The PDK used here is IHP SG13G2 with a modified .lib file: the timing, capacitance and power values were changed, while the .lef, .gds and wire RC files are unchanged. All results below are for the modified .lib, and differ from what the original PDK gives.

## src/rtl/multicycle_sequencer_pkg.sv

```systemverilog
// Shared state encodings and RV32I major-opcode constants for the multi-cycle
// control path.
package multicycle_sequencer_pkg;

  typedef enum logic [2:0] {
    CTRL_STATE_IDLE   = 3'd0,
    CTRL_STATE_FETCH  = 3'd1,
    CTRL_STATE_DECODE = 3'd2,
    CTRL_STATE_EXEC   = 3'd3,
    CTRL_STATE_MEM    = 3'd4,
    CTRL_STATE_WB     = 3'd5,
    CTRL_STATE_HALT   = 3'd6
  } ctrl_state_e;

  localparam logic [6:0] OPCODE_OP     = 7'b0110011;
  localparam logic [6:0] OPCODE_OP_IMM = 7'b0010011;
  localparam logic [6:0] OPCODE_LOAD   = 7'b0000011;
  localparam logic [6:0] OPCODE_STORE  = 7'b0100011;
  localparam logic [6:0] OPCODE_BRANCH = 7'b1100011;
  localparam logic [6:0] OPCODE_JAL    = 7'b1101111;
  localparam logic [6:0] OPCODE_JALR   = 7'b1100111;
  localparam logic [6:0] OPCODE_LUI    = 7'b0110111;
  localparam logic [6:0] OPCODE_AUIPC  = 7'b0010111;
  localparam logic [6:0] OPCODE_SYSTEM = 7'b1110011;

  function automatic logic is_exec_opcode(input logic [6:0] op);
    case (op)
      OPCODE_OP, OPCODE_OP_IMM, OPCODE_LOAD, OPCODE_STORE, OPCODE_BRANCH,
      OPCODE_JAL, OPCODE_JALR, OPCODE_LUI, OPCODE_AUIPC: return 1'b1;
      default: return 1'b0;
    endcase
  endfunction

endpackage

```

## src/rtl/multicycle_sequencer_if.sv

```systemverilog
// Instruction- and data-memory handshake bundle between the sequencer (master)
// and the memory side (slave).
interface multicycle_sequencer_if;
  logic imem_req;
  logic imem_ready;
  logic ir_wren;
  logic dmem_req;
  logic dmem_ready;
  logic ram_wren;

  modport master (
    output imem_req, ir_wren, dmem_req, ram_wren,
    input  imem_ready, dmem_ready
  );

  modport slave (
    input  imem_req, ir_wren, dmem_req, ram_wren,
    output imem_ready, dmem_ready
  );
endinterface

```

## src/rtl/multicycle_sequencer_mem_wait_timer.sv

```systemverilog
// Wait-state counter shared by FETCH and MEM; flags the cycle in which a request
// has gone MEM_TIMEOUT cycles without ready.
module multicycle_sequencer_mem_wait_timer #(
  parameter int unsigned MEM_TIMEOUT = 255
) (
  input  logic clk,
  input  logic rstn,
  input  logic clear,
  input  logic en,
  input  logic ready,
  output logic expired
);
  localparam int unsigned CW = $clog2(MEM_TIMEOUT + 1);
  localparam logic [CW-1:0] LIMIT_M1 = CW'(MEM_TIMEOUT - 1);

  logic [CW-1:0] cnt_q, cnt_d;

  always_comb begin
    cnt_d = cnt_q;
    if (clear) begin
      cnt_d = '0;
    end else if (en && !ready) begin
      cnt_d = cnt_q + CW'(1);
    end
  end

  // Ready arriving in the limit cycle masks expiry.
  assign expired = en && !ready && (cnt_q == LIMIT_M1);

  always_ff @(posedge clk) begin
    if (!rstn) begin
      cnt_q <= '0;
    end else begin
      cnt_q <= cnt_d;
    end
  end
endmodule

```

## src/rtl/multicycle_sequencer.sv

```systemverilog
// Multi-cycle FETCH/DECODE/EXEC/MEM/WB control FSM for the RV32I core; turns
// decoder write-enable levels into single-cycle strobes and halts on faults.
module multicycle_sequencer
  import multicycle_sequencer_pkg::*;
#(
  parameter int unsigned MEM_TIMEOUT = 255,
  parameter int unsigned CNT_W       = 32
) (
  input  logic                  clk,
  input  logic                  rstn,
  input  logic [6:0]            opcode,
  input  logic                  dec_reg_wren,
  input  logic                  dec_ram_wren,
  input  logic                  dec_reg_wdata_src,
  multicycle_sequencer_if.master bus,
  output logic                  reg_wren,
  output logic                  pc_wren,
  output logic                  halted,
  output logic                  illegal,
  output logic                  bus_error,
  output logic [CNT_W-1:0]      retire_count,
  output logic [2:0]            state
);
  ctrl_state_e      state_q, state_d;
  logic             illegal_q, illegal_d;
  logic             bus_error_q, bus_error_d;
  logic [CNT_W-1:0] retire_q, retire_d;
  logic             timer_en, timer_ready, timer_expired;

  multicycle_sequencer_mem_wait_timer #(
    .MEM_TIMEOUT(MEM_TIMEOUT)
  ) u_timer (
    .clk     (clk),
    .rstn    (rstn),
    .clear   (state_d != state_q),
    .en      (timer_en),
    .ready   (timer_ready),
    .expired (timer_expired)
  );

  always_comb begin
    state_d       = state_q;
    illegal_d     = illegal_q;
    bus_error_d   = bus_error_q;
    retire_d      = retire_q;
    timer_en      = 1'b0;
    timer_ready   = 1'b0;
    bus.imem_req  = 1'b0;
    bus.ir_wren   = 1'b0;
    bus.dmem_req  = 1'b0;
    bus.ram_wren  = 1'b0;
    reg_wren      = 1'b0;
    pc_wren       = 1'b0;
    case (state_q)
      CTRL_STATE_IDLE: state_d = CTRL_STATE_FETCH;
      CTRL_STATE_FETCH: begin
        bus.imem_req = 1'b1;
        timer_en     = 1'b1;
        timer_ready  = bus.imem_ready;
        if (bus.imem_ready) begin
          bus.ir_wren = 1'b1;
          state_d     = CTRL_STATE_DECODE;
        end else if (timer_expired) begin
          bus_error_d = 1'b1;
          state_d     = CTRL_STATE_HALT;
        end
      end
      CTRL_STATE_DECODE: begin
        if (is_exec_opcode(opcode)) begin
          state_d = CTRL_STATE_EXEC;
        end else begin
          illegal_d = (opcode != OPCODE_SYSTEM);
          state_d   = CTRL_STATE_HALT;
        end
      end
      CTRL_STATE_EXEC:
        state_d = (dec_reg_wdata_src || dec_ram_wren) ? CTRL_STATE_MEM : CTRL_STATE_WB;
      CTRL_STATE_MEM: begin
        bus.dmem_req = 1'b1;
        bus.ram_wren = dec_ram_wren;
        timer_en     = 1'b1;
        timer_ready  = bus.dmem_ready;
        if (bus.dmem_ready) begin
          state_d = CTRL_STATE_WB;
        end else if (timer_expired) begin
          bus_error_d = 1'b1;
          state_d     = CTRL_STATE_HALT;
        end
      end
      CTRL_STATE_WB: begin
        reg_wren = dec_reg_wren;
        pc_wren  = 1'b1;
        retire_d = retire_q + CNT_W'(1);
        state_d  = CTRL_STATE_FETCH;
      end
      CTRL_STATE_HALT: state_d = CTRL_STATE_HALT;
      default:         state_d = CTRL_STATE_HALT;
    endcase
  end

  always_ff @(posedge clk) begin
    if (!rstn) begin
      state_q     <= CTRL_STATE_IDLE;
      illegal_q   <= 1'b0;
      bus_error_q <= 1'b0;
      retire_q    <= '0;
    end else begin
      state_q     <= state_d;
      illegal_q   <= illegal_d;
      bus_error_q <= bus_error_d;
      retire_q    <= retire_d;
    end
  end

  assign halted       = (state_q == CTRL_STATE_HALT);
  assign illegal      = illegal_q;
  assign bus_error    = bus_error_q;
  assign retire_count = retire_q;
  assign state        = state_q;
endmodule
```

## src/flat_wrapper.sv

```systemverilog
// flat-port wrapper written by rule: the top's interface ports become plain ports
module multicycle_sequencer_flat import multicycle_sequencer_pkg::*;
#(
  parameter int unsigned MEM_TIMEOUT = 255,
  parameter int unsigned CNT_W       = 32
)
  (clk, rstn, opcode, dec_reg_wren, dec_ram_wren, dec_reg_wdata_src, reg_wren, pc_wren, halted, illegal, bus_error, retire_count, state, bus_imem_req, bus_ir_wren, bus_dmem_req, bus_ram_wren, bus_imem_ready, bus_dmem_ready);
  multicycle_sequencer_if bus_i ();
  input  logic clk;
  input  logic rstn;
  input  logic [6:0] opcode;
  input  logic dec_reg_wren;
  input  logic dec_ram_wren;
  input  logic dec_reg_wdata_src;
  output logic reg_wren;
  output logic pc_wren;
  output logic halted;
  output logic illegal;
  output logic bus_error;
  output logic [CNT_W-1:0] retire_count;
  output logic [2:0] state;
  output wire logic [$bits(bus_i.imem_req)-1:0] bus_imem_req;
  output wire logic [$bits(bus_i.ir_wren)-1:0] bus_ir_wren;
  output wire logic [$bits(bus_i.dmem_req)-1:0] bus_dmem_req;
  output wire logic [$bits(bus_i.ram_wren)-1:0] bus_ram_wren;
  input wire logic [$bits(bus_i.imem_ready)-1:0] bus_imem_ready;
  input wire logic [$bits(bus_i.dmem_ready)-1:0] bus_dmem_ready;
  assign bus_imem_req = bus_i.imem_req;
  assign bus_ir_wren = bus_i.ir_wren;
  assign bus_dmem_req = bus_i.dmem_req;
  assign bus_ram_wren = bus_i.ram_wren;
  assign bus_i.imem_ready = bus_imem_ready;
  assign bus_i.dmem_ready = bus_dmem_ready;
  multicycle_sequencer #(.MEM_TIMEOUT(MEM_TIMEOUT), .CNT_W(CNT_W)) u_core (.clk(clk), .rstn(rstn), .opcode(opcode), .dec_reg_wren(dec_reg_wren), .dec_ram_wren(dec_ram_wren), .dec_reg_wdata_src(dec_reg_wdata_src), .bus(bus_i), .reg_wren(reg_wren), .pc_wren(pc_wren), .halted(halted), .illegal(illegal), .bus_error(bus_error), .retire_count(retire_count), .state(state));
endmodule
```

## config.mk

```make
export PLATFORM = ihp-sg13g2
export DESIGN_NAME = multicycle_sequencer_flat
export DESIGN_NICKNAME = d
export VERILOG_FILES = /design/src/rtl/multicycle_sequencer_pkg.sv /design/src/rtl/multicycle_sequencer_if.sv /design/src/rtl/multicycle_sequencer_mem_wait_timer.sv /design/src/rtl/multicycle_sequencer.sv /design/src/flat_wrapper.sv
export SDC_FILE = /design/constraint.sdc
export NUM_CORES = 1
export LEC_CHECK = 0
export BUFFER_PORTS_ARGS = -buffer_cell sg13g2_buf_4
export CORE_ASPECT_RATIO = 1.2
export CORE_MARGIN = 18
export CORE_UTILIZATION = 37
export CTS_BUF_LIST = sg13g2_buf_8
export DETAILED_ROUTE_END_ITERATION = 7
export LIB_FILES = /design/modified/sg13g2_stdcell_typ_1p20V_25C.lib
export PLACE_DENSITY = 0.56
export SETUP_SLACK_MARGIN = 0.5
export SYNTH_ARGS = -nofsm -noshare
export SYNTH_HDL_FRONTEND = slang
export SYNTH_SLANG_ARGS = --single-unit
export TNS_END_PERCENT = 5
```

## constraint.sdc

```tcl
create_clock -name clk -period 1.97 [get_ports clk]
set_input_delay 0.2955 -clock clk [delete_from_list [all_inputs] [get_ports clk]]
set_output_delay 0.2955 -clock clk [all_outputs]
set_load 0.1 [all_outputs]
```

## ihp-sg13g2_excerpts/config.mk

```make
# From ihp-sg13g2/config.mk (excerpt)
# The design's config.mk overrides what is set with ?=.
export DONT_USE_CELLS += \
sg13g2_lgcp_1 \
sg13g2_sighold \
sg13g2_slgcp_1 \
sg13g2_dfrbp_2
export CORE_MARGIN ?= 17.5
export PLACE_DENSITY ?= 0.65
export MIN_ROUTING_LAYER    ?= Metal2
export MAX_ROUTING_LAYER    ?= Metal5
```

## ihp-sg13g2_excerpts/tech.lef

```lef
# From ihp-sg13g2/lef/sg13g2_tech.lef (excerpt)
LAYER Metal1
  TYPE ROUTING ;
  DIRECTION HORIZONTAL ;
  PITCH 0.42 ;
  WIDTH 0.16 ;
END Metal1
LAYER Metal2
  TYPE ROUTING ;
  DIRECTION VERTICAL ;
  PITCH 0.48 ;
  WIDTH 0.20 ;
END Metal2
LAYER Metal3
  TYPE ROUTING ;
  DIRECTION HORIZONTAL ;
  PITCH 0.42 ;
  WIDTH 0.20 ;
END Metal3
LAYER Metal4
  TYPE ROUTING ;
  DIRECTION VERTICAL ;
  PITCH 0.48 ;
  WIDTH 0.20 ;
END Metal4
LAYER Metal5
  TYPE ROUTING ;
  DIRECTION HORIZONTAL ;
  PITCH 0.42 ;
  WIDTH 0.20 ;
END Metal5
# From ihp-sg13g2/lef/sg13g2_stdcell.lef (excerpt)
SITE CoreSite
  CLASS CORE ;
  SIZE 0.48 BY 3.78 ;
END CoreSite
```

## ihp-sg13g2_excerpts/setRC.tcl

```tcl
# From ihp-sg13g2/setRC.tcl (excerpt)
# kohm/um and pF/um, for estimates until the routed wires are extracted.
set_layer_rc -layer Metal2 -resistance 2.53519E-03 -capacitance 1.69121E-04
set_layer_rc -layer Metal3 -resistance 1.54329E-03 -capacitance 1.82832E-04
set_layer_rc -layer Metal4 -resistance 6.31424E-04 -capacitance 1.66454E-04
set_layer_rc -layer Metal5 -resistance 6.84051E-04 -capacitance 8.57431E-05
set_wire_rc -signal -resistance 2.07259E-03 -capacitance 1.73072E-04
set_wire_rc -clock -resistance 2.48603E-03 -capacitance 1.44812E-04
```

## ihp-sg13g2_excerpts/modified/cells.lib

```liberty
/* modified .lib (not the original values) */
/* Excerpt of the modified library that the flow read. Cells: for some kinds of gate, the type with
   the most instances after synthesis of the first run. Some cells of the worst setup path after
   synthesis of the first run are included. Some of that path's arcs have their delay table, with
   only the index points near the path's slews and loads. Further tables are examples, with their
   first few index points only. Other cells, attributes and tables are omitted. */
/* /design/modified/sg13g2_stdcell_typ_1p20V_25C.lib (modified) */
library (sg13g2_stdcell_typ_1p20V_25C) {
  delay_model : table_lookup;
  capacitive_load_unit (1,pf);
  leakage_power_unit : "1pW";
  time_unit : "1ns";
  voltage_unit : "1V";
  input_threshold_pct_fall : 50;
  input_threshold_pct_rise : 50;
  nom_voltage : 1.2;
  output_threshold_pct_fall : 50;
  output_threshold_pct_rise : 50;
  slew_lower_threshold_pct_fall : 20;
  slew_lower_threshold_pct_rise : 20;
  slew_upper_threshold_pct_fall : 80;
  slew_upper_threshold_pct_rise : 80;
  power_lut_template (POWER_7x7ds1) {
    variable_1 : input_transition_time;
    variable_2 : total_output_net_capacitance;
  }
  lu_table_template (TIMING_DELAY_7x7ds1) {
    variable_1 : input_net_transition;
    variable_2 : total_output_net_capacitance;
  }
  power_lut_template (passive_POWER_7x1ds1) {
    variable_1 : input_transition_time;
  }
  cell (sg13g2_a21oi_1) {
    area : 9.072;
    cell_leakage_power : 74.41;
    pin (Y) {
      direction : "output";
      function : "!((A1*A2)+B1)";
      max_capacitance : 0.3;
      timing () {
        related_pin : "A1";
        timing_sense : negative_unate;
        timing_type : combinational;
        cell_rise (TIMING_DELAY_7x7ds1) {
          index_1 ("0.0186, 0.0966");
          index_2 ("0.001, 0.0234");
          values ( \
            "0.0440956, 0.167981", \
            "0.0682889, 0.198492" \
          );
        }
      }
    }
    pin (A1) {
      direction : "input";
      capacitance : 0.00286322;
      rise_capacitance : 0.00283662;
      fall_capacitance : 0.00288982;
    }
    pin (A2) {
      direction : "input";
      capacitance : 0.00289702;
      rise_capacitance : 0.00294103;
      fall_capacitance : 0.002853;
    }
    pin (B1) {
      direction : "input";
      capacitance : 0.00273438;
      rise_capacitance : 0.00280136;
      fall_capacitance : 0.0026674;
    }
  }
  cell (sg13g2_and2_1) {
    area : 9.072;
    cell_leakage_power : 78.4377;
    pin (X) {
      direction : "output";
      function : "(A*B)";
      max_capacitance : 0.3;
      timing () {
        related_pin : "B";
        timing_sense : positive_unate;
        timing_type : combinational;
        cell_rise (TIMING_DELAY_7x7ds1) {
          index_1 ("1.263, 2.5074");
          index_2 ("0.039, 0.0648, 0.108, 0.18");
          values ( \
            "0.540082, 0.639563, 0.805199, 1.0822", \
            "0.675433, 0.777125, 0.944384, 1.22246" \
          );
        }
      }
    }
    pin (A) {
      direction : "input";
      capacitance : 0.00251713;
      rise_capacitance : 0.00251893;
      fall_capacitance : 0.00251533;
    }
    pin (B) {
      direction : "input";
      capacitance : 0.00251076;
      rise_capacitance : 0.0025636;
      fall_capacitance : 0.00245791;
    }
  }
  cell (sg13g2_buf_1) {
    area : 7.2576;
    cell_leakage_power : 71.7061;
    pin (X) {
      direction : "output";
      function : "A";
      max_capacitance : 0.3;
      timing () {
        related_pin : "A";
        timing_sense : positive_unate;
        timing_type : combinational;
        cell_fall (TIMING_DELAY_7x7ds1) {
          index_1 ("0.174, 0.3294");
          index_2 ("0.0234, 0.039, 0.0648");
          values ( \
            "0.219042, 0.266019, 0.343194", \
            "0.260749, 0.3076, 0.38486" \
          );
        }
      }
    }
    pin (A) {
      direction : "input";
      capacitance : 0.00276134;
      rise_capacitance : 0.00279713;
      fall_capacitance : 0.00272554;
    }
  }
  cell (sg13g2_dfrbpq_1) {
    area : 48.9888;
    cell_leakage_power : 428.833;
    pin (Q) {
      direction : "output";
      function : "IQ";
      max_capacitance : 0.3;
      timing () {
        related_pin : "CLK";
        timing_sense : non_unate;
        timing_type : rising_edge;
        cell_fall (TIMING_DELAY_7x7ds1) {
          index_1 ("0.0186, 0.0966, 0.174");
          index_2 ("0.0648, 0.108");
          values ( \
            "0.270773, 0.356808", \
            "0.304831, 0.39073", \
            "0.327509, 0.413405" \
          );
        }
      }
    }
    pin (CLK) {
      direction : "input";
      capacitance : 0.00249271;
      rise_capacitance : 0.00267242;
      fall_capacitance : 0.00228306;
      internal_power () {
        rise_power (passive_POWER_7x1ds1) {
          index_1 ("0.0186, 0.0966");
          values ( \
            "0.00872697, 0.0084218" \
          );
        }
      }
    }
    pin (D) {
      direction : "input";
      capacitance : 0.00127766;
      rise_capacitance : 0.00126858;
      fall_capacitance : 0.00128675;
    }
    pin (RESET_B) {
      direction : "input";
      capacitance : 0.00457799;
      rise_capacitance : 0.00458693;
      fall_capacitance : 0.00457054;
    }
    ff (IQ,IQN) {
      clear : "RESET_B'";
      clocked_on : "CLK";
      next_state : "D";
    }
  }
  cell (sg13g2_inv_1) {
    area : 5.4432;
    cell_leakage_power : 34.6518;
    pin (Y) {
      direction : "output";
      function : "!(A)";
      max_capacitance : 0.3;
      timing () {
        related_pin : "A";
        timing_sense : negative_unate;
        timing_type : combinational;
        cell_rise (TIMING_DELAY_7x7ds1) {
          index_1 ("0.0186, 0.0966, 0.174");
          index_2 ("0.001, 0.0234, 0.039");
          values ( \
            "0.0234438, 0.0967825, 0.146076", \
            "0.0454101, 0.145212, 0.19647", \
            "0.0563836, 0.183574, 0.24081" \
          );
        }
      }
    }
    pin (A) {
      direction : "input";
      capacitance : 0.00266673;
      rise_capacitance : 0.00271486;
      fall_capacitance : 0.00261861;
    }
  }
  cell (sg13g2_nand2_1) {
    area : 7.2576;
    cell_leakage_power : 42.2477;
    pin (Y) {
      direction : "output";
      function : "!(A*B)";
      max_capacitance : 0.3;
      timing () {
        related_pin : "A";
        timing_sense : negative_unate;
        timing_type : combinational;
        cell_rise (TIMING_DELAY_7x7ds1) {
          index_1 ("0.0186, 0.0966");
          index_2 ("0.001, 0.0234");
          values ( \
            "0.0281703, 0.107707", \
            "0.0541949, 0.160596" \
          );
        }
      }
    }
    pin (A) {
      direction : "input";
      capacitance : 0.00291479;
      rise_capacitance : 0.00295692;
      fall_capacitance : 0.00287266;
    }
    pin (B) {
      direction : "input";
      capacitance : 0.0030079;
      rise_capacitance : 0.00312699;
      fall_capacitance : 0.0028888;
    }
  }
  cell (sg13g2_nor2_1) {
    area : 7.2576;
    cell_leakage_power : 45.6079;
    pin (Y) {
      direction : "output";
      function : "!(A+B)";
      max_capacitance : 0.3;
      internal_power () {
        related_pin : "B";
        rise_power (POWER_7x7ds1) {
          index_1 ("0.0186, 0.0966, 0.174");
          index_2 ("0.001, 0.0234, 0.039");
          values ( \
            "0.0019538, 0.00231924, 0.00232143", \
            "0.00188083, 0.00209769, 0.00212875", \
            "0.00201561, 0.00207834, 0.00209499" \
          );
        }
      }
    }
    pin (A) {
      direction : "input";
      capacitance : 0.0026758;
      rise_capacitance : 0.00265072;
      fall_capacitance : 0.00270088;
    }
    pin (B) {
      direction : "input";
      capacitance : 0.00256877;
      rise_capacitance : 0.00263364;
      fall_capacitance : 0.0025039;
    }
  }
  cell (sg13g2_nor3_1) {
    area : 9.072;
    pin (Y) {
      direction : "output";
      function : "!(A+B+C)";
      max_capacitance : 0.3;
      timing () {
        related_pin : "A";
        timing_sense : negative_unate;
        timing_type : combinational;
        cell_rise (TIMING_DELAY_7x7ds1) {
          index_1 ("0.0186, 0.0966, 0.174");
          index_2 ("0.0648, 0.108");
          values ( \
            "0.911666, 1.45126", \
            "0.952564, 1.49299", \
            "0.984012, 1.52457" \
          );
        }
      }
    }
    pin (A) {
      direction : "input";
      capacitance : 0.00264966;
      rise_capacitance : 0.00261371;
      fall_capacitance : 0.0026856;
    }
    pin (B) {
      direction : "input";
      capacitance : 0.00265959;
      rise_capacitance : 0.00265113;
      fall_capacitance : 0.00266805;
    }
    pin (C) {
      direction : "input";
      capacitance : 0.00255091;
      rise_capacitance : 0.00261904;
      fall_capacitance : 0.00248278;
    }
  }
  cell (sg13g2_o21ai_1) {
    area : 9.072;
    cell_leakage_power : 116.509;
    pin (Y) {
      direction : "output";
      function : "!((A1+A2)*B1)";
      max_capacitance : 0.3;
      timing () {
        related_pin : "A1";
        timing_sense : negative_unate;
        timing_type : combinational;
        cell_rise (TIMING_DELAY_7x7ds1) {
          index_1 ("0.0186, 0.0966");
          index_2 ("0.001, 0.0234, 0.039");
          values ( \
            "0.0541416, 0.181138, 0.268097", \
            "0.0772321, 0.207386, 0.294574" \
          );
        }
      }
    }
    pin (A1) {
      direction : "input";
      capacitance : 0.00370871;
      rise_capacitance : 0.0038106;
      fall_capacitance : 0.00360681;
    }
    pin (A2) {
      direction : "input";
      capacitance : 0.00367466;
      rise_capacitance : 0.00388029;
      fall_capacitance : 0.00346903;
    }
    pin (B1) {
      direction : "input";
      capacitance : 0.00353059;
      rise_capacitance : 0.00362958;
      fall_capacitance : 0.0034316;
    }
  }
  cell (sg13g2_or3_1) {
    area : 12.7008;
    cell_leakage_power : 113.388;
    pin (X) {
      direction : "output";
      function : "(A+B+C)";
      max_capacitance : 0.3;
      timing () {
        related_pin : "A";
        timing_sense : positive_unate;
        timing_type : combinational;
        cell_rise (TIMING_DELAY_7x7ds1) {
          index_1 ("0.0186, 0.0966");
          index_2 ("0.001, 0.0234, 0.039");
          values ( \
            "0.0522907, 0.10708, 0.142485", \
            "0.085408, 0.140516, 0.175889" \
          );
        }
      }
    }
    pin (A) {
      direction : "input";
      capacitance : 0.00256829;
      rise_capacitance : 0.00257876;
      fall_capacitance : 0.00255782;
    }
    pin (B) {
      direction : "input";
      capacitance : 0.00250235;
      rise_capacitance : 0.00253874;
      fall_capacitance : 0.00246597;
    }
    pin (C) {
      direction : "input";
      capacitance : 0.00237905;
      rise_capacitance : 0.0024744;
      fall_capacitance : 0.00228371;
    }
  }
  cell (sg13g2_tiehi) {
    area : 7.2576;
    cell_leakage_power : 54.5821;
    pin (L_HI) {
      direction : "output";
      function : "1";
    }
  }
  cell (sg13g2_xnor2_1) {
    area : 14.5152;
    cell_leakage_power : 198.662;
    pin (Y) {
      direction : "output";
      function : "!(A^B)";
      max_capacitance : 0.3;
      timing () {
        related_pin : "A";
        timing_sense : non_unate;
        timing_type : combinational;
        cell_rise (TIMING_DELAY_7x7ds1) {
          index_1 ("0.0186, 0.0966, 0.174");
          index_2 ("0.001, 0.0234");
          values ( \
            "0.0533082, 0.182687", \
            "0.080299, 0.214211", \
            "0.0970663, 0.24144" \
          );
        }
      }
      internal_power () {
        related_pin : "B";
        rise_power (POWER_7x7ds1) {
          index_1 ("0.0186, 0.0966, 0.174");
          index_2 ("0.001, 0.0234, 0.039");
          values ( \
            "0.00501144, 0.00499061, 0.00487691", \
            "0.00479901, 0.00489833, 0.00487419", \
            "0.00480252, 0.00490711, 0.00487246" \
          );
        }
      }
    }
    pin (A) {
      direction : "input";
      capacitance : 0.00579044;
      rise_capacitance : 0.00582463;
      fall_capacitance : 0.00575626;
    }
    pin (B) {
      direction : "input";
      capacitance : 0.00524096;
      rise_capacitance : 0.0052629;
      fall_capacitance : 0.00521902;
    }
  }
}
```

# results with the modified .lib
# == The excerpt's cells in the synthesized netlist of the first run ==
# synth_cells_by_type
lib_cell,n,total_area_um2
dfrbpq_1,45,2204.5
nor2_1,38,275.8
inv_1,19,103.4
xnor2_1,17,246.8
nand2_1,17,123.4
o21ai_1,15,136.1
a21oi_1,14,127.0
or3_1,12,152.4
nor3_1,11,99.8
buf_1,10,72.6
and2_1,8,72.6
tiehi,1,7.3
other types (14),63,731.2
all cells,270,4352.7

# == Slew, load and delay along the worst setup path after synthesis of the first run ==
# OpenSTA, ideal clock, no wires.
# synth_path_start
path_type,register to output
launch_clk_at_ns,0.0000
# synth_path_arcs
lib_cell,pins,edges,input_transition_ns,fanout,load_pF,cell_delay_ns
dfrbpq_1,CLK->Q,rise->fall,0.0000,3,0.1049,0.3426
buf_1,A->X,fall->fall,0.2899,10,0.0279,0.2637
nor3_1,A->Y,fall->rise,0.1294,2,0.1026,1.4384
and2_1,B->X,rise->rise,1.8341,1,0.1000,0.8383
# synth_capture
arrival_time_ns,2.8829
required_ns,1.6745
slack_ns,-1.2084

# results with the modified .lib
==> metrics.txt, run 1 <==
H-tree Lvls=3; post-synthesis mux area share=0; Initial Util=0.377; Critical Path Fanout Max=7; Setup WS post-layout=0.407 ns; minimum clock period after layout=1.56 ns; status=complete, no violations; Ports=58; Synth Cell Area=4350 um2; Root Buffer=buf_8; Crit. End Element=register; synth unique cells=26; critical path's slowest cell=nor3_1; routed wire length=8320 um; vias=2100; worst vdd ir=2.57 mV; largest family of logic cells by synthesized area=simple AND/OR/NAND/NOR gates; commonest cells after routing, fill and taps aside=buf_4 (54), tiehi (45), dfrbpq_1 (41), nor2_1 (38), inv_1 (25); FP Rows=31; GP Congestion=0.546; commonest non-fill, non-tap cell in the layout=buf_4; Final HPWL DP=6430 um; fin. max-slew vios=0; CTS max path bufs=2; n_diodes=0; unrepaired setup endpoints after global routing=true; Well Taps=0; CTS clk-pin slew, worst paths=0.04 ns; Seq/Total Area, Yosys=0.506; share of cells above drive strength 1=0.225; Worst Path Required=2.11 ns; first-pass GRT wire length=13400 um; Die H=155 um; worst slew pin tran=0.374 ns; CTS tree=built; clock skew=0.00383 ns; simple-gate share of the synthesized area=0.282; leakage=337 nW; gr ovfl total=0; Inserted Clock Buffers=9; Crit path largest cell delay=0.27 ns; Avg Cell Area, Syn=16.1 um2; Overall Power=1.61 mW; CP top delay family=simple AND/OR/NAND/NOR gates; Worst-Skew Late Latency=0.26 ns; fmax=0.640 GHz; Setup WS pre-CTS=0.205 ns; # clock sinks=45; Hold Slack=0.216 ns; Final Hold Fails=0; Max Cap Violations=0; Placed Cells incl. Taps=378; Finished Layout Cells=400; XOR/XNOR Fraction of Synth Area=0.0967; compound-cell area share of the yosys netlist=0.0729; Worst Path Buf+Inv=2; Routed Antenna Nets=0; Min-Delay Path Class=in2reg; Yosys reg bits=45; initial antenna violation count=0; Worst slew margin=0.851; area grow syn2layout=37.1%; core outline area=11500 um2; die width=135 um; Final setup viols=0; Critical Path AT=1.71 ns; top_reg_cell synth=dfrbpq_1; fin nets=409; Layout Utilization=0.518; vias in the first global route=2169; GRT Util Overall=0.0581; Pwr Density=270 nW/um2; R2R Setup Slk=0.41 ns; largest net degree at the start of global routing=9; hold_buf cts=0; Starting DRT DRC Count=82; Setup CP Type=reg2reg; DR WL/cell=20.8 um; DRC viols=0; synth warn=1; Buffers on Ports=57; CP cell instances=nand3b_1 -> buf_2 -> nor3_1 -> nand4_1 -> buf_1 -> or3_1 -> a21oi_1; die area=20900 um2; Period Utilization, post-route=0.793; drt pass-1 iters=4; startpoint types=register; post-synthesis cell count=270; max-fanout violation count=0; Via density=5.25
## Yosys cell counts, types with 5 or more instances
library cell	instances	area, um2
nand4_1	12	131
xor2_1	12	174
nand3_1	13	118
nor4_1	7	76.2
and2_1	8	72.6
or3_1	12	152
inv_1	19	103
nand2_1	17	123
nor2b_1	5	45.4
buf_1	10	72.6
nor3_1	11	99.8
nor2_1	38	276
o21ai_1	15	136
a21oi_1	14	127
dfrbpq_1	45	2200
xnor2_1	17	247
## final timing paths
check,end,startpoint,cells past startpoint
hold / removal,u_core.bus_error$_SDFFE_PN0P_,rstn,3
setup reg to reg,u_core.retire_count[31]$_SDFFE_PN0P_,u_core.state[1]$_SDFF_PN0_,7
setup / recovery,u_core.retire_count[31]$_SDFFE_PN0P_,u_core.state[1]$_SDFF_PN0_,7
hold reg to reg,u_core.retire_count[31]$_SDFFE_PN0P_,u_core.retire_count[31]$_SDFFE_PN0P_,2
## report_power, final
part,internal [mW],switching (mW)
clock,0.176,0.245
sequential,0.987,0.00857
combinational,0.0455,0.146
total,1.21,0.400
## per-stage QoR
| stage | TNS, ns | instance area [um2] |
|---|---|---|
| 2_1_floorplan | -0.607 | 4710 |
| 3_3_place_gp | 0 | 5580 |
| 3_5_place_dp | 0 | 5580 |
| 4_1_cts | 0 | 5950 |
| 5_1_grt | 0 | 5970 |
| 6_report | 0 | 5970 |
## repair_timing
action / in CTS / in global routing
setup buffers: 5 / 1
setup endpoints to repair: 37 / 41
gates resized for setup: 17 / 1
pin swaps: 8 / 4
cloned: 0 / 0
## flip-flops by register name, summed over array words and instances, names as in the netlist
signal                flops
u_core.state              3
u_core.u_timer.cnt_q      8
u_core.bus_error          1
u_core.illegal            1
u_core.retire_count      32
## tightest hold or removal path: cells and delay by family
kind / cells / cell delay [ns]
buffers and inverters: 2 / 0.12
AOI/OAI and AO/OA: 1 / 0.04
## per-layer routing
layer	part of all wire	vias to the layer above	wire (um)	global-route usage
Metal1	-	1169	-	-
Metal5	0	-	0	0
Metal3	0.46	20	3790	0.0938
Metal4	0.015	0	123	0.00222
Metal2	0.53	911	4400	0.141
## cells by family (layout without fill, tap and decap cells)
| group | after synthesis | count (layout) |
|---|---|---|
| flops | 45 | 45 |
| xor+xnor | 29 | 29 |
| compound gates | 33 | 33 |
| other cells | 1 | 45 |
| simple gates | 133 | 133 |
| buf+inv | 29 | 115 |
## area by class of cell
| type | instances | area, um2 |
|---|---|---|
| clock buffers | 9 | 212 |
| clock inverters | 7 | 38.1 |
| fillers | 690 | 5560 |
| inverters | 19 | 109 |
| multi-input cells | 195 | 2000 |
| flip-flops and latches | 45 | 2210 |
| tie cells | 45 | 327 |
| repair buffers | 80 | 1070 |
Power figures use the tool's default switching activity.
==> run 2: changes to the inputs <==
--- a/config.mk
+++ b/config.mk
@@ -12,7 +12,7 @@
 export CTS_BUF_LIST = sg13g2_buf_8
 export DETAILED_ROUTE_END_ITERATION = 7
 export LIB_FILES = /design/modified/sg13g2_stdcell_typ_1p20V_25C.lib
-export PLACE_DENSITY = 0.56
+export PLACE_DENSITY = 0.59
 export SETUP_SLACK_MARGIN = 0.5
 export SYNTH_ARGS = -nofsm -noshare
 export SYNTH_HDL_FRONTEND = slang
==> constraint.sdc (replaced) <==
create_clock -name clk -period 1.4 [get_ports clk]
set_input_delay 0.21 -clock clk [delete_from_list [all_inputs] [get_ports clk]]
set_output_delay 0.21 -clock clk [all_outputs]
set_load 0.1 [all_outputs]
# results with the modified .lib
==> metrics.txt, run 2 (synthesis gave the netlist of run 1 again) <==
# clock sinks=45 (unchanged); Via density=5.07 (-3.4%); area grow syn2layout=63.0%; Inserted Clock Buffers=9 (unchanged); largest net degree at the start of global routing=9 (unchanged); initial antenna violation count=0 (unchanged); Worst Path Required=1.55 ns (-0.56 ns); fin nets=448 (+9.5%); Final Hold Fails=0 (unchanged); R2R Setup Slk=-0.25 ns (-0.65 ns); Final HPWL DP=6850 um (+6.5%); vias in the first global route=2248 (+3.6%); Crit. End Element=register; Starting DRT DRC Count=117 (+43%); DR WL/cell=20.2 um (-2.8%); Well Taps=0 (unchanged); failing checks=negative setup slack; worst r2r path cells=7 (unchanged); Critical Path Fanout Max=7 (unchanged); H-tree Lvls=3 (unchanged); routed wire length=8880 um (+6.7%); share of cells above drive strength 1=0.305 (+0.0802); most used routing layer in global routing=Metal2; Initial Util=0.377 (unchanged); Hold Path Stages=3 (unchanged); GP Congestion=0.490 (-10%); Setup WS post-layout=-0.247 ns (-0.654 ns); GR Util Metal3=0.0873 (-0.00657); Final Instance Area=7100 um2 (+19%); Critical R2R Capture=u_core.retire_count[12]$_SDFFE_PN0P_; leakage=295 nW (-13%); worst slew pin tran=0.394 ns (+0.0198 ns); max reg flops=32 (unchanged); Worst slew margin=0.843 (-0.00789); commonest non-fill, non-tap cell in the layout=tiehi; drt pass-1 iters=4 (unchanged); gr ovfl total=0 (unchanged); commonest cells after routing, fill and taps aside=tiehi (45), buf_8 (41), nor2_1 (37), buf_1 (36), buf_4 (30); Setup CP Type=reg2reg; worst vdd ir=4.19 mV (+63%); Worst R2R Start=u_core.state[1]$_SDFF_PN0_; Critical Path AT=1.79 ns (+0.08 ns); CTS clk-pin slew, worst paths=0.04 ns (about the same); Pwr Density=323 nW/um2 (+20%); Finished Layout Cells=439 (+9.8%); Root Buffer=buf_8; Post-DP Area=5950 um2 (+6.8%); vias=2226 (+6.0%); startpoint types=register; status=complete, but fails checks; Max Cap Violations=0 (unchanged); CTS max path bufs=2 (unchanged); CTS tree=built; max-fanout violation count=0 (unchanged); fmax=0.607 GHz (-5.1%); unrepaired setup endpoints after global routing=true; Final setup viols=31 (+31); Placed Cells incl. Taps=420 (+11%); GRT Metal4 Usage=0 (-0.00222); Buffers on Ports=57 (unchanged); n_diodes=0 (unchanged); fin. max-slew vios=0 (unchanged); core outline area=11500 um2 (unchanged); Routed Antenna Nets=0 (unchanged); Hold Slack=0.127 ns (-0.0896 ns); die width=135 um (unchanged); Critical Path Source=u_core.state[1]$_SDFF_PN0_; Metal2 usage=0.166 (+0.0244); clock skew=0.00541 ns (+0.00159 ns); Min-Delay Path Class=in2reg; FP Rows=31 (unchanged); GRT Util Overall=0.0611 (+0.00303); first-pass GRT wire length=14100 um (+5.2%); Period Utilization, post-route=1.18 (+0.383); Worst-Skew Late Latency=0.26 ns (about the same); DRC viols=0 (unchanged); Die H=155 um (unchanged); Ports=58 (unchanged); Overall Power=2.29 mW (+43%); Worst Setup EP=u_core.retire_count[12]$_SDFFE_PN0P_; minimum clock period after layout=1.65 ns (+0.0845 ns); die area=20900 um2 (unchanged)
## run 2: cell types whose count changed in the layout (fill, tap and decap cells not counted), moves of 13 or more
cell      previous run  this run
buf_8               14        41
buf_16               0        13
dfrbpq_1            41        21
buf_4               54        30
buf_1               14        36
dfrbpq_2             4        24
## run 2: routing by layer
| layer | wire [um] | vias up |
|---|---|---|
| Metal1 | - | 1251 |
| Metal4 | 58 | 0 |
| Metal2 | 5480 | 955 |
| Metal3 | 3330 | 20 |
| Metal5 | 0 | - |
## run 2: worst min path at each step
stage	startpoint	endpoint	slack [ns]
after floorplan	u_core.u_timer.cnt_q[7]$_SDFFE_PP0P_	u_core.u_timer.cnt_q[7]$_SDFFE_PP0P_	0.28
after global placement	u_core.retire_count[31]$_SDFFE_PN0P_	u_core.retire_count[31]$_SDFFE_PN0P_	0.28
after global routing	rstn	u_core.bus_error$_SDFFE_PN0P_	0.12
after detailed placement	u_core.retire_count[31]$_SDFFE_PN0P_	u_core.retire_count[31]$_SDFFE_PN0P_	0.28
after CTS	rstn	u_core.bus_error$_SDFFE_PN0P_	0.12
final	rstn	u_core.bus_error$_SDFFE_PN0P_	0.13
## run 2: power breakdown
part           internal, mW  switching, mW
clock                 0.248          0.343
combinational        0.0797          0.226
sequential             1.39        0.00656
## run 2: worst max-delay path, stage by stage (launching register included)
cell      delay (ns)
dfrbpq_2        0.17
nand3b_1        0.20
nor4_2          0.39
buf_2           0.26
buf_2           0.14
nand4_1         0.16
xor2_1          0.13
nor2_1          0.08
## run 2: through the flow
stage	setup TNS [ns]	setup WS, ns	utilization
finish	-4.20	-0.247	0.615
global route	-7.79	-0.322	0.615
CTS	-3.72	-0.208	0.604
detailed placement	-3.46	-0.213	0.516
global placement	-3.14	-0.222	0.516
floorplan	-9.84	-0.597	-
## run 2: timing repair
item                                    in CTS  in global routing
setup buffers                                2                  1
hold buffers                                 0                  0
pin swaps                                    8                  6
resized for setup                           80                 20
endpoints found under the setup margin      86                 88
## run 2: cell type report
type,instances,area (um2)
clock buffers,9,212
clock inverters,7,38.1
fillers,605,4430
inverters,19,116
multi-input cells,195,2040
flip-flops and latches,45,2250
tie cells,45,327
repair buffers,119,2110
==> run 3: changes to the inputs <==
--- a/config.mk
+++ b/config.mk
@@ -12,7 +12,6 @@
 export CTS_BUF_LIST = sg13g2_buf_8
 export DETAILED_ROUTE_END_ITERATION = 7
 export LIB_FILES = /design/modified/sg13g2_stdcell_typ_1p20V_25C.lib
-export PLACE_DENSITY = 0.59
 export SETUP_SLACK_MARGIN = 0.5
 export SYNTH_ARGS = -nofsm -noshare
 export SYNTH_HDL_FRONTEND = slang
# results with the modified .lib
==> metrics.txt, run 3 (synthesis gave the netlist of run 1 again) <==
status=complete, but fails checks; failing checks=negative setup slack; FP Rows=31 (unchanged); commonest non-fill, non-tap cell in the layout=tiehi; Worst slew margin=0.828 (-0.0146); Well Taps=0 (unchanged); GRT Util Overall=0.0687 (+0.00757); Final Hold Fails=0 (unchanged); first-pass GRT wire length=15800 um (+12%); initial antenna violation count=0 (unchanged); DRC viols=0 (unchanged); Die H=155 um (unchanged); Inserted Clock Buffers=9 (unchanged); largest net degree at the start of global routing=9 (unchanged); # clock sinks=45 (unchanged); Critical Path Fanout Max=4 (-3); Final setup viols=30 (-3.2%); Pwr Density=327 nW/um2 (+1.0%); Root Buffer=buf_8; critical path's slowest cell=nor4_2; worst slew pin tran=0.431 ns (+0.0367 ns); Min-Delay Path Class=in2reg; n_diodes=0 (unchanged); Period Utilization, post-route=1.09 (-0.0900); Final HPWL DP=7040 um (+2.9%); die width=135 um (unchanged); max reg flops=32 (unchanged); Worst Path Required=1.55 ns (about the same); CTS max path bufs=2 (unchanged); Initial Util=0.377 (unchanged); die area=20900 um2 (unchanged); share of cells above drive strength 1=0.342 (+0.0372); Crit path largest cell delay=0.34 ns (-0.05 ns); Routed Antenna Nets=0 (unchanged); clock skew=0.00710 ns (+0.00169 ns); GP Congestion=0.513 (+4.6%); fin nets=450 (+0.45%); Buffers on Ports=57 (unchanged); unrepaired setup endpoints after global routing=true; Worst-Skew Late Latency=0.26 ns (about the same); Post-DP Area=5930 um2 (-0.40%); max-fanout violation count=0 (unchanged); CTS clk-pin slew, worst paths=0.04 ns (about the same); Ports=58 (unchanged); routed wire length=9710 um (+9.4%); Via density=5.28 (+4.1%); startpoint types=register; Setup WS post-layout=-0.121 ns (+0.126 ns); Crit. End Element=register; Hold Slack=0.127 ns (+0.000635 ns); Critical Path AT=1.67 ns (-0.12 ns); CP cell instances=nand3b_1 -> nor4_2 -> nand4_1 -> buf_1 -> or3_1 -> a21oi_1; commonest cells after routing, fill and taps aside=tiehi (45), buf_8 (44), nor2_1 (31), buf_1 (31), buf_4 (26); fin. max-slew vios=0 (unchanged); vias in the first global route=2414 (+7.4%); drt pass-1 iters=4 (unchanged); leakage=299 nW (+1.7%); minimum clock period after layout=1.52 ns (-0.126 ns); Layout Utilization=0.615 (-0.000629); DR WL/cell=22.0 um (+8.9%); fmax=0.657 GHz (+8.3%); vias=2327 (+4.5%); Setup CP Type=reg2reg; Overall Power=2.32 mW (+0.93%); area grow syn2layout=62.9%; H-tree Lvls=3 (unchanged); worst vdd ir=3.68 mV (-12%); Max Cap Violations=0 (unchanged); Final Instance Area=7090 um2 (-0.10%); CTS tree=built; gr ovfl total=0 (unchanged); fillers=573 (-5.3%); Starting DRT DRC Count=78 (-33%); core outline area=11500 um2 (unchanged)
==> run 3: critical path, delay by kind of cell, from the launching register on <==
family,cells,cell delay [ns]
flops,1,0.18
compound gates,1,0.07
simple gates,4,0.94
buf+inv,1,0.23
==> run 3: where the power goes <==
group / switching (mW) / internal (mW) / total, mW
clock network: 0.347 / 0.248 / 0.595
registers: 0.00815 / 1.39 / 1.40
logic: 0.236 / 0.0855 / 0.321
total: 0.591 / 1.72 / 2.32
==> run 3: final timing paths <==
check	from	to	slack, ns	cells past startpoint
worst min register to register	u_core.bus_error$_SDFFE_PN0P_	u_core.bus_error$_SDFFE_PN0P_	0.31	2
worst max-delay path	u_core.state[2]$_SDFF_PN0_	u_core.retire_count[25]$_SDFFE_PN0P_	-0.12	6
worst min-delay path	rstn	u_core.bus_error$_SDFFE_PN0P_	0.13	3
worst max register to register	u_core.state[2]$_SDFF_PN0_	u_core.retire_count[25]$_SDFFE_PN0P_	-0.12	6
==> run 3: what timing repair did <==
item	4_1_cts	5_1_grt
hold buffers	0	0
setup buffers	6	1
resized for setup	101	17
pin swaps	23	18
setup endpoints to repair	89	83
==> run 3: final cells by class <==
cell class / count / area [um2] / share of cell area
sequential: 45 / 2240 / 0.317
multi-input combinational: 195 / 2090 / 0.294
tie: 45 / 327 / 0.0461
clock buffer: 9 / 212 / 0.0299
timing repair buffer: 121 / 2050 / 0.290
clock inverter: 7 / 38.1 / 0.00537
inverter: 19 / 127 / 0.0179
==> run 3: layer usage <==
metal	share of wire	GRT usage	wire length, um	up-vias
Metal2	0.64	0.193	6170	1038
Metal5	0	0	0	-
Metal4	0.0088	0	85	0
Metal3	0.36	0.0930	3450	32
Metal1	-	-	-	1257
==> run 3: stage by stage <==
step,instances,setup slack (ns),TNS [ns]
2_1_floorplan,314,-0.597,-9.84
3_5_place_dp,418,-0.153,-2.38
4_1_cts,440,-0.142,-1.68
6_report,441,-0.121,-1.83
3_3_place_gp,418,-0.106,-1.25
5_1_grt,441,-0.236,-5.88
